File: src/rtl/wb_port_arbiter.sv
`default_nettype none
// ============================================================================
// Module      : wb_port_arbiter
// Description : Shares the register-file write port between pipeline writeback
//               and a 2-entry FIFO of long-latency results, with anti-starvation.
// Revision    : 1.0 - initial release
// ============================================================================
module wb_port_arbiter #(
    parameter int XLEN       = 32,
    parameter int STARVE_MAX = 4
) (
    input  logic            clk,
    input  logic            rst_n,
    input  logic            pipe_valid,
    input  logic            pipe_fp,
    input  logic [4:0]      pipe_rd,
    input  logic [XLEN-1:0] pipe_data,
    output logic            pipe_stall,
    input  logic            lu_valid,
    output logic            lu_ready,
    input  logic            lu_fp,
    input  logic [4:0]      lu_rd,
    input  logic [XLEN-1:0] lu_data,
    output logic            wb_we_int,
    output logic            wb_we_fp,
    output logic [4:0]      wb_rd,
    output logic [XLEN-1:0] wb_data,
    output logic            lu_pending
);

    localparam logic [3:0] c_starve_max = 4'(STARVE_MAX);

    logic [1:0]      r_fifo_fp;
    logic [4:0]      r_fifo_rd   [0:1];
    logic [XLEN-1:0] r_fifo_data [0:1];
    logic            r_wr_ptr;
    logic            r_rd_ptr;
    logic [1:0]      r_count;
    logic [3:0]      r_starve_cnt;

    logic            r_wb_we_int;
    logic            r_wb_we_fp;
    logic [4:0]      r_wb_rd;
    logic [XLEN-1:0] r_wb_data;

    logic            w_empty;
    logic            w_full;
    logic            w_force;
    logic            w_push;
    logic            w_pop;
    logic            w_grant_pipe;
    logic            w_grant_fifo;
    logic            w_grant;
    logic            w_src_fp;
    logic [4:0]      w_src_rd;
    logic [XLEN-1:0] w_src_data;

    assign w_empty = (r_count == 2'd0);
    assign w_full  = (r_count == 2'd2);
    // Forcing depends only on registered state so pipe_stall has no input path.
    assign w_force = (r_starve_cnt == c_starve_max) && !w_empty;
    assign w_push  = lu_valid && !w_full;

    always_comb begin
        w_grant_pipe = 1'b0;
        w_grant_fifo = 1'b0;
        if (w_force) begin
            w_grant_fifo = 1'b1;
        end else if (pipe_valid) begin
            w_grant_pipe = 1'b1;
        end else if (!w_empty) begin
            w_grant_fifo = 1'b1;
        end
    end

    assign w_pop   = w_grant_fifo;
    assign w_grant = w_grant_pipe || w_grant_fifo;

    always_comb begin
        w_src_fp   = pipe_fp;
        w_src_rd   = pipe_rd;
        w_src_data = pipe_data;
        if (w_grant_fifo) begin
            w_src_fp   = r_fifo_fp[r_rd_ptr];
            w_src_rd   = r_fifo_rd[r_rd_ptr];
            w_src_data = r_fifo_data[r_rd_ptr];
        end
    end

    // Payload storage needs no reset: validity is carried by r_count alone.
    always_ff @(posedge clk) begin
        if (w_push) begin
            r_fifo_fp[r_wr_ptr]   <= lu_fp;
            r_fifo_rd[r_wr_ptr]   <= lu_rd;
            r_fifo_data[r_wr_ptr] <= lu_data;
        end
    end

    always_ff @(posedge clk or negedge rst_n) begin
        if (!rst_n) begin
            r_wr_ptr     <= 1'b0;
            r_rd_ptr     <= 1'b0;
            r_count      <= 2'd0;
            r_starve_cnt <= 4'd0;
            r_wb_we_int  <= 1'b0;
            r_wb_we_fp   <= 1'b0;
            r_wb_rd      <= 5'd0;
            r_wb_data    <= '0;
        end else begin
            if (w_push) begin
                r_wr_ptr <= ~r_wr_ptr;
            end
            if (w_pop) begin
                r_rd_ptr <= ~r_rd_ptr;
            end
            case ({w_push, w_pop})
                2'b10:   r_count <= r_count + 2'd1;
                2'b01:   r_count <= r_count - 2'd1;
                default: r_count <= r_count;
            endcase

            if (w_empty || w_pop) begin
                r_starve_cnt <= 4'd0;
            end else if (w_grant_pipe && (r_starve_cnt != c_starve_max)) begin
                r_starve_cnt <= r_starve_cnt + 4'd1;
            end

            // Writes to x0 still consume the grant but never raise an enable.
            r_wb_we_int <= w_grant && !w_src_fp && (w_src_rd != 5'd0);
            r_wb_we_fp  <= w_grant && w_src_fp;
            if (w_grant) begin
                r_wb_rd   <= w_src_rd;
                r_wb_data <= w_src_data;
            end
        end
    end

    assign pipe_stall = w_force;
    assign lu_ready   = !w_full;
    assign lu_pending = !w_empty;
    assign wb_we_int  = r_wb_we_int;
    assign wb_we_fp   = r_wb_we_fp;
    assign wb_rd      = r_wb_rd;
    assign wb_data    = r_wb_data;

endmodule
`default_nettype wire

File: config.mk
export PLATFORM = ihp-sg13g2
export DESIGN_NAME = wb_port_arbiter
export DESIGN_NICKNAME = d
export VERILOG_FILES = /design/src/rtl/wb_port_arbiter.sv
export SDC_FILE = /design/constraint.sdc
export NUM_CORES = 1
export LEC_CHECK = 0
export BUFFER_PORTS_ARGS = -buffer_cell sg13g2_buf_4
export CELL_PAD_IN_SITES_DETAIL_PLACEMENT = 0
export CELL_PAD_IN_SITES_GLOBAL_PLACEMENT = 1
export CORE_MARGIN = 24
export CORE_UTILIZATION = 49
export CTS_CLUSTER_DIAMETER = 80
export CTS_CLUSTER_SIZE = 5
export DETAILED_ROUTE_END_ITERATION = 10
export GPL_TIMING_DRIVEN = 0
export PLACE_DENSITY = 0.93
export SKIP_LAST_GASP = 1
export SYNTH_ARGS = -nofsm -noshare
export SYNTH_HDL_FRONTEND = slang
export SYNTH_SLANG_ARGS = --single-unit
File: constraint.sdc
create_clock -name clk -period 1.7 [get_ports clk]
set_input_delay 0.255 -clock clk [delete_from_list [all_inputs] [get_ports clk]]
set_output_delay 0.255 -clock clk [all_outputs]
set_load 0.005 [all_outputs]
Word-level counts from Yosys, hierarchy flattened
Memory sizes are Yosys's and may differ from the RTL's.
Cells that the tools add are included.
{ "word_totals": {"regBits": 49, "ramBits": 74, "inputBits": 80, "out_inout_bits": 42, "word_cells": 58, "mem_count": 2} }
{ "classes": {"add_sub_neg": 3, "magnitude_cmp": 3, "eq_ne": 5, "mux": 18, "bitwise": 2, "n_reduce_logical": 16} }
{ "memory_table": {"columns": ["memory", "depth", "word_bits", "rd", "rd_clocked_by_memory_dff", "write_ports", "line", "text"], "rows": [
  ["r_fifo_data", 2, 32, 1, 0, 1, "35", "logic [XLEN-1:0] r_fifo_data [0:1];"],
  ["r_fifo_rd", 2, 5, 1, 0, 1, "34", "logic [4:0] r_fifo_rd [0:1];"]
]} }
{ "op_table": {"columns": ["operator", "n"], "rows": [
  ["$mux 32", 1],
  ["$mux 1", 11],
  ["$mux 4", 2],
  ["$logic_and 1x1->1", 7],
  ["$mux 5", 1],
  ["$reduce_bool 5->1", 1],
  ["$add 4x1->4 const B", 1],
  ["$eq 2x2->1 const B", 2],
  ["$eq 4x3->1 const B", 1],
  ["$lt 1x2->1 const B", 2],
  ["$ne 4x3->1 const B", 1],
  ["$pmux 2 s2", 1],
  ["$reduce_bool 2->1", 2],
  ["$logic_not 1->1", 3],
  ["$add 2x1->2 const B", 1],
  ["$bwmux 2", 1],
  ["$eq 2x1->1 const B", 1],
  ["$logic_not 2->1", 1],
  ["$logic_or 1x1->1", 2],
  ["$not 1->1", 2],
  ["$sub 2x1->2 const B", 1],
  ["$demux 1 s1", 1],
  ["$ge 1x1->1 const B", 1]
]} }

Longest topological paths before layout
Gate-level depths: netlist (run 1).
{ "logic_depth": {"depth_word": 8, "ltp_mapped": 7, "ltp_nobuf": 5} }

Worst setup path before layout (run 1)
OpenSTA, ideal clock, no wires.
{ "synth_timing": {"path_kind": "register -> register", "startpoint": "register r_starve_cnt[1]", "endpoint": "register r_wb_data[0] (netlist: wb_data[0])", "setup_time_ns": 0.116, "t_arrival_ns": 0.881, "t_required_ns": 1.584, "setup_slack_ns": 0.703, "path_stages_with_launch": 7, "n_path_buf": 2, "synth_period_minus_slack_ns": 0.997, "cell_sequence": "dfrbpq_1 > or2_1 > or3_1 > buf_4 > a21oi_2 > buf_8 > a21o_1"} }
{ "synth_via": {"elab_chain_cells": 4, "word_cells_on_any_way": 6, "cone_classes": "eq/ne: 1; mux: 3; reduce/logical: 2"} }
{ "synth_lines": {"columns": ["element", "line", "text"], "rows": [
  ["from (decl)", "39", "logic [3:0] r_starve_cnt;"],
  ["from (signal assigned)", "125", "r_starve_cnt <= r_starve_cnt + 4'd1;"],
  ["$eq 4x3->1 (*)", "61", "assign w_force = (r_starve_cnt == c_starve_max) && !w_empty;"],
  ["$logic_and 1x1->1 (*)", "61", null],
  ["$mux 1", "67", "if (w_force) begin"],
  ["$mux 32 / $logic_or 1x1->1 (equally long branches)", "83, 77", null],
  ["to (signal assigned)", "133", "r_wb_data <= w_src_data;"],
  ["to (decl)", "44", "logic [XLEN-1:0] r_wb_data;"]
]} }
Mark *: on every way between the ends. The rest lies on a longest branch, timed or not.
A chain may end at the register's enable or synchronous reset.

Final worst setup path (run 1)
{ "layout_timing": {"startpoint": "register r_starve_cnt[1]", "endpoint": "register r_starve_cnt[2]"} }
{ "layout_via": {"elab_chain_cells": 5, "word_cells_on_any_way": 11, "cone_classes": "add/sub: 1; eq/ne: 2; mux: 4; reduce/logical: 4"} }
{ "layout_lines": {"columns": ["element"], "rows": [
  ["parallel branches: the longest is 5 deep, another holds $add 4x1->4"]
]} }
Several ways; the timed one is not identified. The select of a mux whose other input is x is not followed.

==> results.yml, run 1 <==
worst_setup_path:
  path_cells: "or2_1 -> buf_1 -> buf_1 -> buf_1 -> buf_1 -> buf_1 -> buf_1 -> buf_1 -> buf_1 -> buf_1 -> buf_1 -> buf_1 -> buf_1 -> buf_1 -> buf_1 -> buf_1 -> a21oi_1 -> nor3_1"
  cp_data_arrival_time_ps: 1940
  slowest_delay_ps: 220
  crit_fanout: 4
  cpMostUsedCell: "buf_1"
  required_ps: 1940
  cp_slowest_cell: "dfrbpq_1"
  endpoint_kind: "register"
  path_class: "reg -> reg"
  critPathLaunchType: "register"
global_routing:
  grt_overflow_total: 0
  grt_pass1_wl_microns: 34600
  grt_util_all_layers_pct: 8.41
  grt_max_degree: 17
  grt_pass1_vias: 4678
  antenna_found_initial: 0
timing:
  setup_ws_ps: -6.68
  finalCritPeriodShare_pct: 100
  max-slew-margin-rel_pct: 88.1
  fmax_mhz: 586
  hold_violations: 0
  fin_crit_ps: 1710
  tightest_slew_ps: 299
  setup_viol: 1
  drv_slew: 0
  drv_fanout: 1
  skew_ps: 14.9
  rsz0062_at_grt: "true"
  timing.hold.ws_ps: 71.8
routing:
  drt-total-wl_microns: 23700
  ant_nets: 0
  dr_wl_metal3_microns: 10100
  drc: 0
  vias: 4424
  wl_metal2_microns: 12700
  dr.pass1.iters: 4
  viasPerCell: 5.66
  wl_metal4_microns: 954
  drt-wirelength-per-cell_microns: 30.3
  first_iter_violations: 192
final_layout:
  nets: 858
  drive_above_1_share_pct: 26.6
  n_fill_cell: 942
  utilization_pct: 70.4
  area_growth_pct: 40.5
  diodes: 0
clock_network:
  clock_path_buffers: 3
  cts_tree: "done"
  clock_sinks: 123
  cts_buffers: 49
  clock-root-buffer: "buf_8"
  htreeDepth: 5
  clock_latency_ps: 370
  clkTransAtPathRegs_ps: 30
pwr:
  p_per_area_nw_per_um2: 875
  ir_drop_mv: 18.8
  cellLeakagePower_nw: 520
floorplan:
  start_util_pct: 50.1
  rows: 38
  num_io_pins: 122
  dieArea_sq_um: 37800
  die_y_microns: 194
  tap_cells: 0
  dieWidth_microns: 194
  core_area_sq_um: 21000
yosys:
  synth-main-ff-cell: "dfrbpq_1"
  ys_ff_latch: 123
  synth_common_cells: "dfrbpq_1, mux2_1, nand2_1"
  synth_area_leaders: "dfrbpq_1, mux2_1, nand2_1"
  syn_inst: 479
  synth_most_common_cell: "dfrbpq_1"
  yosys_warnings: 1
  syn-cell-area_sq_um: 10500
  synth_cell_types: 30
  yosysTopAreaCellShare_pct: 57.4
  synth_top_area_cell: "dfrbpq_1"
  avgSynthCellArea_sq_um: 21.9
  yosysSeqAreaShare_pct: 57.4
outcome:
  failed_checks: "max-fanout violations, negative setup slack"
  outcome: "finished with violations"
placement:
  pre_cts_slack_ps: 5.48
  dp_hpwl_microns: 18100
  numPortBuffers: 121
  gp_congestion: 0.515
flow_run:
  cap_violations: 0
hold_path:
  min_path_type: "in -> reg"
## state kept, by name, indices dropped and copies added (netlist names)
| register | cells |
|---|---|
| wb_rd | 5 |
| wb_data | 32 |
| wb_we_fp | 1 |
| r_starve_cnt | 4 |
| r_fifo_fp | 2 |
| wb_we_int | 1 |
| r_rd_ptr | 1 |
| r_wr_ptr | 1 |
| r_fifo_data | 64 |
| r_fifo_rd | 10 |
| r_count | 2 |
## what timing repair did
item                                    4_1_cts  5_1_grt
setup buffers                                 1       15
hold endpoints to repair                      0        0
hold buffers                                  0        0
endpoints found under the setup margin       18       14
gates cloned                                  0        0
gates resized for setup                       6        5
pin swaps                                     1        1
## stage by stage
stage | power, mW | area, sq um | setup TNS (ps) | instances
global route | 13.4 | 14700 | -164 | 781
global placement | 8.78 | 12800 | 0 | 675
detailed placement | 8.99 | 13100 | 0 | 711
CTS | 12.9 | 14600 | -18.1 | 766
floorplan | 7.84 | 11000 | 0 | 554
finish | 12.9 | 14700 | -6.68 | 781
## path summary, 6_finish.rpt
| kind | depth (start not counted) | slack, ps | from | end |
|---|---|---|---|---|
| worst max register to register | 18 | -7 | r_starve_cnt[1] | r_starve_cnt[2] |
| worst min register to register | 1 | 310 | r_wr_ptr | r_wr_ptr |
| min in group asynchronous | 2 | 270 | rst_n | wb_data[28] |
| worst max-delay path | 18 | -7 | r_starve_cnt[1] | r_starve_cnt[2] |
| max in group asynchronous | 4 | 880 | rst_n | wb_rd[1] |
| worst min-delay path | 3 | 70 | pipe_rd[3] | wb_rd[3] |
## worst max-delay path: cells and delay by family, from the launching register on
| kind | cells | cell delay (ps) |
|---|---|---|
| AND/OR/NAND/NOR | 2 | 240 |
| flip-flops | 1 | 220 |
| buffers and inverters | 15 | 1030 |
| AO/OA/AOI/OAI | 1 | 60 |
## cell type report
cell class                      instances  area (sq um)  share of cell area (%)
Sequential cell                       123          6030                    40.9
Multi-Input combinational cell        308          3900                    26.5
Timing Repair Buffer                  173          2170                    14.7
Clock buffer                           49          1500                    10.2
Tie cell                               76           552                    3.74
Buffer                                 34           499                    3.38
Inverter                               13          70.8                   0.480
Clock inverter                          5          27.2                   0.185
## routing by layer
layer	vias up	share of wire, %	GRT usage (%)
Metal5	-	0	0
Metal4	0	4.0	0.108
Metal3	151	43	13.0
Metal2	1977	53	21.5
Metal1	2296	-	-
## logic make-up (layout without fill, tap and decap cells)
group,count (synthesis),in the layout,share of synthesized area [%]
buffers and inverters,47,274,5.43
other,1,76,0.0692
muxes,111,111,19.2
and+or+nand+nor,109,109,8.44
xor gates and xnor gates,4,4,0.553
DFF,123,123,57.4
AOI/OAI and AO/OA,84,84,8.90
## layout by cell type, fill, tap and decap left out, drive strengths merged, types with 2 or more instances in the layout
cell type  instances
tiehi             76
or3                3
nand3              4
nor4               2
and2               2
nand2             72
nand3b             2
a21oi              7
inv               18
a21o              35
dfrbpq           123
nand2b             7
o21ai             34
nor2               7
buf              256
a221oi             7
nor3               7
xnor2              3
mux2             111
## where the power goes
group	internal [mW]	switching [mW]	total (mW)
clock	2.79	1.11	3.90
combinational	1.83	1.08	2.91
sequential	5.64	0.445	6.09
(Power assumes the default switching activity.)
==> inputs of run 2 (changes only) <==
--- a/config.mk
+++ b/config.mk
@@ -5,11 +5,12 @@
 export SDC_FILE = /design/constraint.sdc
 export NUM_CORES = 1
 export LEC_CHECK = 0
+export ABC_AREA = 1
 export BUFFER_PORTS_ARGS = -buffer_cell sg13g2_buf_4
 export CELL_PAD_IN_SITES_DETAIL_PLACEMENT = 0
 export CELL_PAD_IN_SITES_GLOBAL_PLACEMENT = 1
 export CORE_MARGIN = 24
-export CORE_UTILIZATION = 49
+export CORE_UTILIZATION = 47
 export CTS_CLUSTER_DIAMETER = 80
 export CTS_CLUSTER_SIZE = 5
 export DETAILED_ROUTE_END_ITERATION = 10
==> run 2 against run 1 <==
  * The flow finishes with violations (max-fanout violations)
  * Utilization shrank 2.0 points
  * Combinational power grew 21%
  * Clock skew shrank 8.9 ps
  * Synthesized cell count grew 32%
  * Critical path depth shrank 7
  * Cell area shrank 0.98%
==> results.yml, run 2 <==
outcome:
  outcome: "finished with violations"
  failed_checks: "max-fanout violations"
yosys:
  yosysSeqAreaShare_pct: 57.9
  avgSynthCellArea_sq_um: 16.5
  synth_top_area_cell: "dfrbpq_1"
  yosys_warnings: 1
  syn-cell-area_sq_um: 10400
  synth_area_leaders: "dfrbpq_1, o21ai_1, nand2_1"
  synth_most_common_cell: "o21ai_1"
  yosysTopAreaCellShare_pct: 57.9
  syn_inst: 630
  synth_cell_types: 22
  synth-main-ff-cell: "dfrbpq_1"
  synth_common_cells: "o21ai_1, nand2_1, dfrbpq_1"
  ys_ff_latch: 123
pwr:
  cellLeakagePower_nw: 544
  p_total_mw: 13.7
  ir_drop_mv: 16.5
  p_per_area_nw_per_um2: 935
timing:
  max-slew-margin-rel_pct: 88.6
  tightest_slew_ps: 285
  fin_crit_ps: 1560
  drv_fanout: 1
  tns_ps: 0
  hold_violations: 0
  skew_ps: 5.97
  drv_slew: 0
  setup_viol: 0
  timing.hold.ws_ps: 84.4
  fmax_mhz: 641
  finalCritPeriodShare_pct: 91.8
  rsz0062_at_grt: "false"
hold_path:
  holdPathStages: 3
  worstHoldStart: "lu_rd[3]"
  hold_end: "r_fifo_rd[1][3]"
  min_path_type: "in -> reg"
worst_setup_path:
  reg2reg_to: "wb_data[27]"
  rr_startpoint: "r_count[0]"
  cp_data_arrival_time_ps: 1780
  crit_fanout: 8
  path_class: "reg -> reg"
  required_ps: 1920
  endpoint_kind: "register"
  critPathLaunchType: "register"
  r2r_slack_ps: 140
  r2r_cells: 11
clock_network:
  ctsHoldBuffers: 0
  cts_setup_buffers: 0
  clock_sinks: 123
  clkTransAtPathRegs_ps: 20
  cts_tree: "done"
  cts_buffers: 49
  htreeDepth: 5
  clock-root-buffer: "buf_8"
  clock_latency_ps: 360
  clock_path_buffers: 3
routing:
  drc: 0
  dr.pass1.iters: 4
  first_iter_violations: 224
  vias: 5014
  ant_nets: 0
  drt-total-wl_microns: 24500
  viasPerCell: 5.40
  drt-wirelength-per-cell_microns: 26.4
global_routing:
  grt_max_degree: 17
  grt_util_all_layers_pct: 8.60
  grt_pass1_wl_microns: 37600
  antenna_found_initial: 0
  grt_pass1_vias: 5375
  grt_overflow_total: 0
floorplan:
  rows: 38
  dieArea_sq_um: 38700
  num_io_pins: 122
  dieWidth_microns: 197
  die_y_microns: 197
  start_util_pct: 48.7
  core_area_sq_um: 21400
  tap_cells: 0
final_layout:
  final_common_cell: "o21ai_1"
  drive_above_1_share_pct: 24.1
  nets: 1005
  area_growth_pct: 40.3
  largest_reg_flops: 64
  diodes: 0
  multiInputGateArea_sq_um: 3560
  n_fill_cell: 1021
  final_cell_mix: "o21ai_1, buf_4, nand2_1, dfrbpq_1, tiehi"
  layout.cells.non_filler: 928
  regArea_sq_um: 6030
  largest_register: "r_fifo_data"
placement:
  dp_hpwl_microns: 19600
  place_inst: 874
  numPortBuffers: 121
  gp_congestion: 0.528
flow_run:
  cap_violations: 0
==> run 2: cell types whose count changed in the layout (fill, tap and decap cells not counted), sizes merged, moves of 7 or more <==
cell,previous run,this run
o21ai,34,146
mux2,111,5
nand2,72,132
nor2,7,46
inv,18,55
a21o,35,0
a21oi,7,36
nand2b,7,36
a221oi,7,0
==> run 2: per-layer routing <==
layer   routed length, microns  vias up  track usage (%)  share of wire, %
Metal5                       7        -                0             0.029
Metal1                       -     2656                -                 -
Metal4                     667        2            0.137               2.7
Metal3                   10800       84             13.6                44
Metal2                   13000     2272             21.6                53
==> run 2: kinds of logic after synthesis <==
logic type	Yosys count	share of synthesized area [%]
multiplexers	5	0.871
AND/OR/NAND/NOR	224	16.8
flip-flops	123	57.9
AO/OA/AOI/OAI	182	15.9
XOR/XNOR	5	0.697
other	1	0.0697
buffers and inverters	90	7.83
==> run 2: worst max-delay path, cell delays in order (launching register included) <==
cell and delay (ps):
dfrbpq_1 210, nor2_2 100, inv_2 100, nand2_2 60, buf_8 80, buf_2 150, buf_16 110, buf_2 160
buf_8 120, buf_2 140, a21oi_1 90, o21ai_1 100
==> run 2: area by class of cell <==
type                    count  area share (%)
flip-flops and latches    123            41.3
clock inverters             5           0.186
clock buffers              49            10.3
multi-input cells         416            24.4
inverters                  50            1.91
tie cells                  76            3.78
plain buffers              40            3.67
repair buffers            169            14.5
==> run 2: repair_timing <==
action,CTS,global route
gates resized for setup,2,4
gates cloned,0,0
endpoints found under the hold margin,0,0
setup endpoints to repair,24,26
==> run 2: stage by stage <==
stage          utilization (%)  area, sq um  worst slack, ps
2_1_floorplan                -        11000              778
3_3_place_gp              59.5        12700              625
3_5_place_dp              61.1        13100             -190
4_1_cts                   68.3        14600             40.5
5_1_grt                   68.3        14600             5.83
6_report                  68.3        14600              140
==> run 2: power breakdown <==
group / switching (mW) / total (mW) / internal [mW]
combinational: 1.83 / 3.52 / 1.69
clock: 1.09 / 3.88 / 2.79
sequential: 0.456 / 6.26 / 5.80
total: 3.37 / 13.7 / 10.3
==> run 2: worst max-delay path by stage <==
stage / start / end / slack, ps / cells past startpoint
2_1_floorplan: r_starve_cnt[0] / wb_we_int / 780 / 9
3_3_place_gp: r_rd_ptr / wb_data[7] / 620 / 6
3_5_place_dp: pipe_valid / wb_data[27] / -190 / 11
4_1_cts: r_count[0] / wb_data[27] / 40 / 11
5_1_grt: r_count[0] / wb_data[27] / 6 / 11
6_report: r_count[0] / wb_data[27] / 140 / 11
==> inputs of run 3 (changes only) <==
--- a/config.mk
+++ b/config.mk
@@ -11,6 +11,7 @@
 export CELL_PAD_IN_SITES_GLOBAL_PLACEMENT = 1
 export CORE_MARGIN = 24
 export CORE_UTILIZATION = 47
+export CTS_BUF_LIST = sg13g2_buf_16
 export CTS_CLUSTER_DIAMETER = 80
 export CTS_CLUSTER_SIZE = 5
 export DETAILED_ROUTE_END_ITERATION = 10
==> run 3 against run 2 <==
  * The flow still finishes with violations (max-fanout violations)
  * First-iteration DRC count up 4.5%
  * Via count rose by 1.0%
  * Clock skew is 0.70 ps higher
  * Global-route usage up 0.25 points
  * Worst setup slack worse by 26 ps
  * Hold slack gained 78 ps
  * Clock-buffer cell count unchanged
  * Critical endpoint is now wb_data[10]
  * Largest power group unchanged
==> results.yml, run 3 (synthesized netlist as in run 2, its figures left out) <==
outcome:
  outcome: "finished with violations"
  failed_checks: "max-fanout violations"
global_routing:
  grtUsagemetal4_pct: 0.114
  grt_max_degree: 17
  metal3_usage_pct: 13.8
  metal2_usage_pct: 22.5
  grt_util_all_layers_pct: 8.85
  grt_pass1_vias: 5415
  grt_pass1_wl_microns: 38800
  antenna_found_initial: 0
  grt_overflow_total: 0
  grt.busiest_layer: "Metal2"
pwr:
  p_per_area_nw_per_um2: 999
  sw_frac_of_total_pct: 23.7
  power.share.sequential_pct: 40.9
  comb_power_share_pct: 23.1
  power.switching_mw: 3.63
  clkPwrFrac_pct: 36.0
  intPower_mw: 11.7
  cellLeakagePower_nw: 522
  ir_drop_mv: 17.8
timing:
  fin_crit_ps: 1590
  setup_viol: 0
  drv_slew: 0
  setup_ws_ps: 113
  drv_fanout: 1
  hold_violations: 0
  tightest_slew_ps: 301
  fmax_mhz: 630
  finalCritPeriodShare_pct: 93.4
  max-slew-margin-rel_pct: 88.0
  skew_ps: 6.67
  timing.hold.ws_ps: 163
  rsz0062_at_grt: "false"
routing:
  drt-total-wl_microns: 25200
  first_iter_violations: 234
  dr.pass1.iters: 5
  vias: 5066
  drc: 0
  drt-wirelength-per-cell_microns: 27.2
  viasPerCell: 5.46
  ant_nets: 0
clock_network:
  clkTransAtPathRegs_ps: 20
  clock-root-buffer: "buf_16"
  htreeDepth: 5
  cts_setup_buffers: 0
  cts_buffers: 49
  clock_latency_ps: 280
  clock_path_buffers: 3
  clock_sinks: 123
  cts_tree: "done"
worst_setup_path:
  required_ps: 1840
  path_class: "reg -> reg"
  crit_fanout: 8
  endpoint_kind: "register"
  r2r_cells: 11
  critPathLaunchType: "register"
  cp_data_arrival_time_ps: 1720
floorplan:
  dieWidth_microns: 197
  num_io_pins: 122
  dieArea_sq_um: 38700
  core_area_sq_um: 21400
  tap_cells: 0
  start_util_pct: 48.7
  die_y_microns: 197
  rows: 38
final_layout:
  utilization_pct: 71.7
  drive_above_1_share_pct: 24.1
  diodes: 0
  final_cell_mix: "o21ai_1, buf_4, nand2_1, dfrbpq_1, tiehi"
  largest_reg_flops: 64
  layout.cells.non_filler: 928
  nets: 1005
  area_growth_pct: 47.2
  largest_register: "r_fifo_data"
  final_common_cell: "o21ai_1"
hold_path:
  holdPathStages: 3
  min_path_type: "in -> reg"
placement:
  gp_congestion: 0.528
  pre_cts_slack_ps: -190
  numPortBuffers: 121
  dp_hpwl_microns: 19600
  place_inst: 874
flow_run:
  cap_violations: 0
[run 3: path summary, 6_finish.rpt]
check	start	end	slack, ps
min	lu_data[6]	r_fifo_data[0][6]	160
max	r_count[0]	wb_data[10]	110
max reg2reg	r_count[0]	wb_data[10]	110
min in group asynchronous	rst_n	r_wr_ptr	330
max in group asynchronous	rst_n	wb_data[28]	910
min reg2reg	r_starve_cnt[0]	r_starve_cnt[0]	280
[run 3: power groups by stage]
stage          registers, mW  logic [mW]  clock network [mW]
6_report                6.27        3.53                5.50
5_1_grt                 6.36        3.95                5.68
4_1_cts                 6.27        3.56                5.53
3_5_place_dp            6.28        3.52                   0
3_3_place_gp            6.23        3.24                   0
2_1_floorplan           6.17        2.02                   0
[run 3: area by class of cell]
type | instances | area [sq um]
inverter | 50 | 279
tie | 76 | 552
fill | 956 | 6050
timing repair buffer | 169 | 2120
sequential | 123 | 6030
multi-input combinational | 416 | 3560
clock buffer | 49 | 2220
clock inverter | 5 | 27.2
buffer | 40 | 535
[run 3: what timing repair did]
item / CTS / global route
endpoints found under the hold margin: 0 / 0
setup endpoints to repair: 24 / 18
hold buffers: 0 / 0
gates resized for setup: 2 / 4
[run 3: worst max-delay path, stage by stage, from the launching register on]
cell	delay [ps]
dfrbpq_1	210
nor2_2	100
inv_2	100
nand2_2	60
buf_8	80
buf_2	150
buf_16	110
buf_2	160
buf_8	120
buf_2	130
a21oi_1	110
o21ai_1	130
[run 3: layer usage]
| layer | part of all wire, % | wire length (microns) |
|---|---|---|
| Metal2 | 54 | 13700 |
| Metal3 | 43 | 10900 |
| Metal4 | 2.8 | 713 |
| Metal5 | 0 | 0 |
[run 3: per-stage QoR]
stage | setup TNS [ps] | instance area [sq um] | total power, mW
2_1_floorplan | 0 | 11000 | 8.18
3_3_place_gp | 0 | 12700 | 9.47
3_5_place_dp | -3510 | 13100 | 9.80
4_1_cts | 0 | 15300 | 15.4
5_1_grt | 0 | 15300 | 16.0
6_report | 0 | 15300 | 15.3
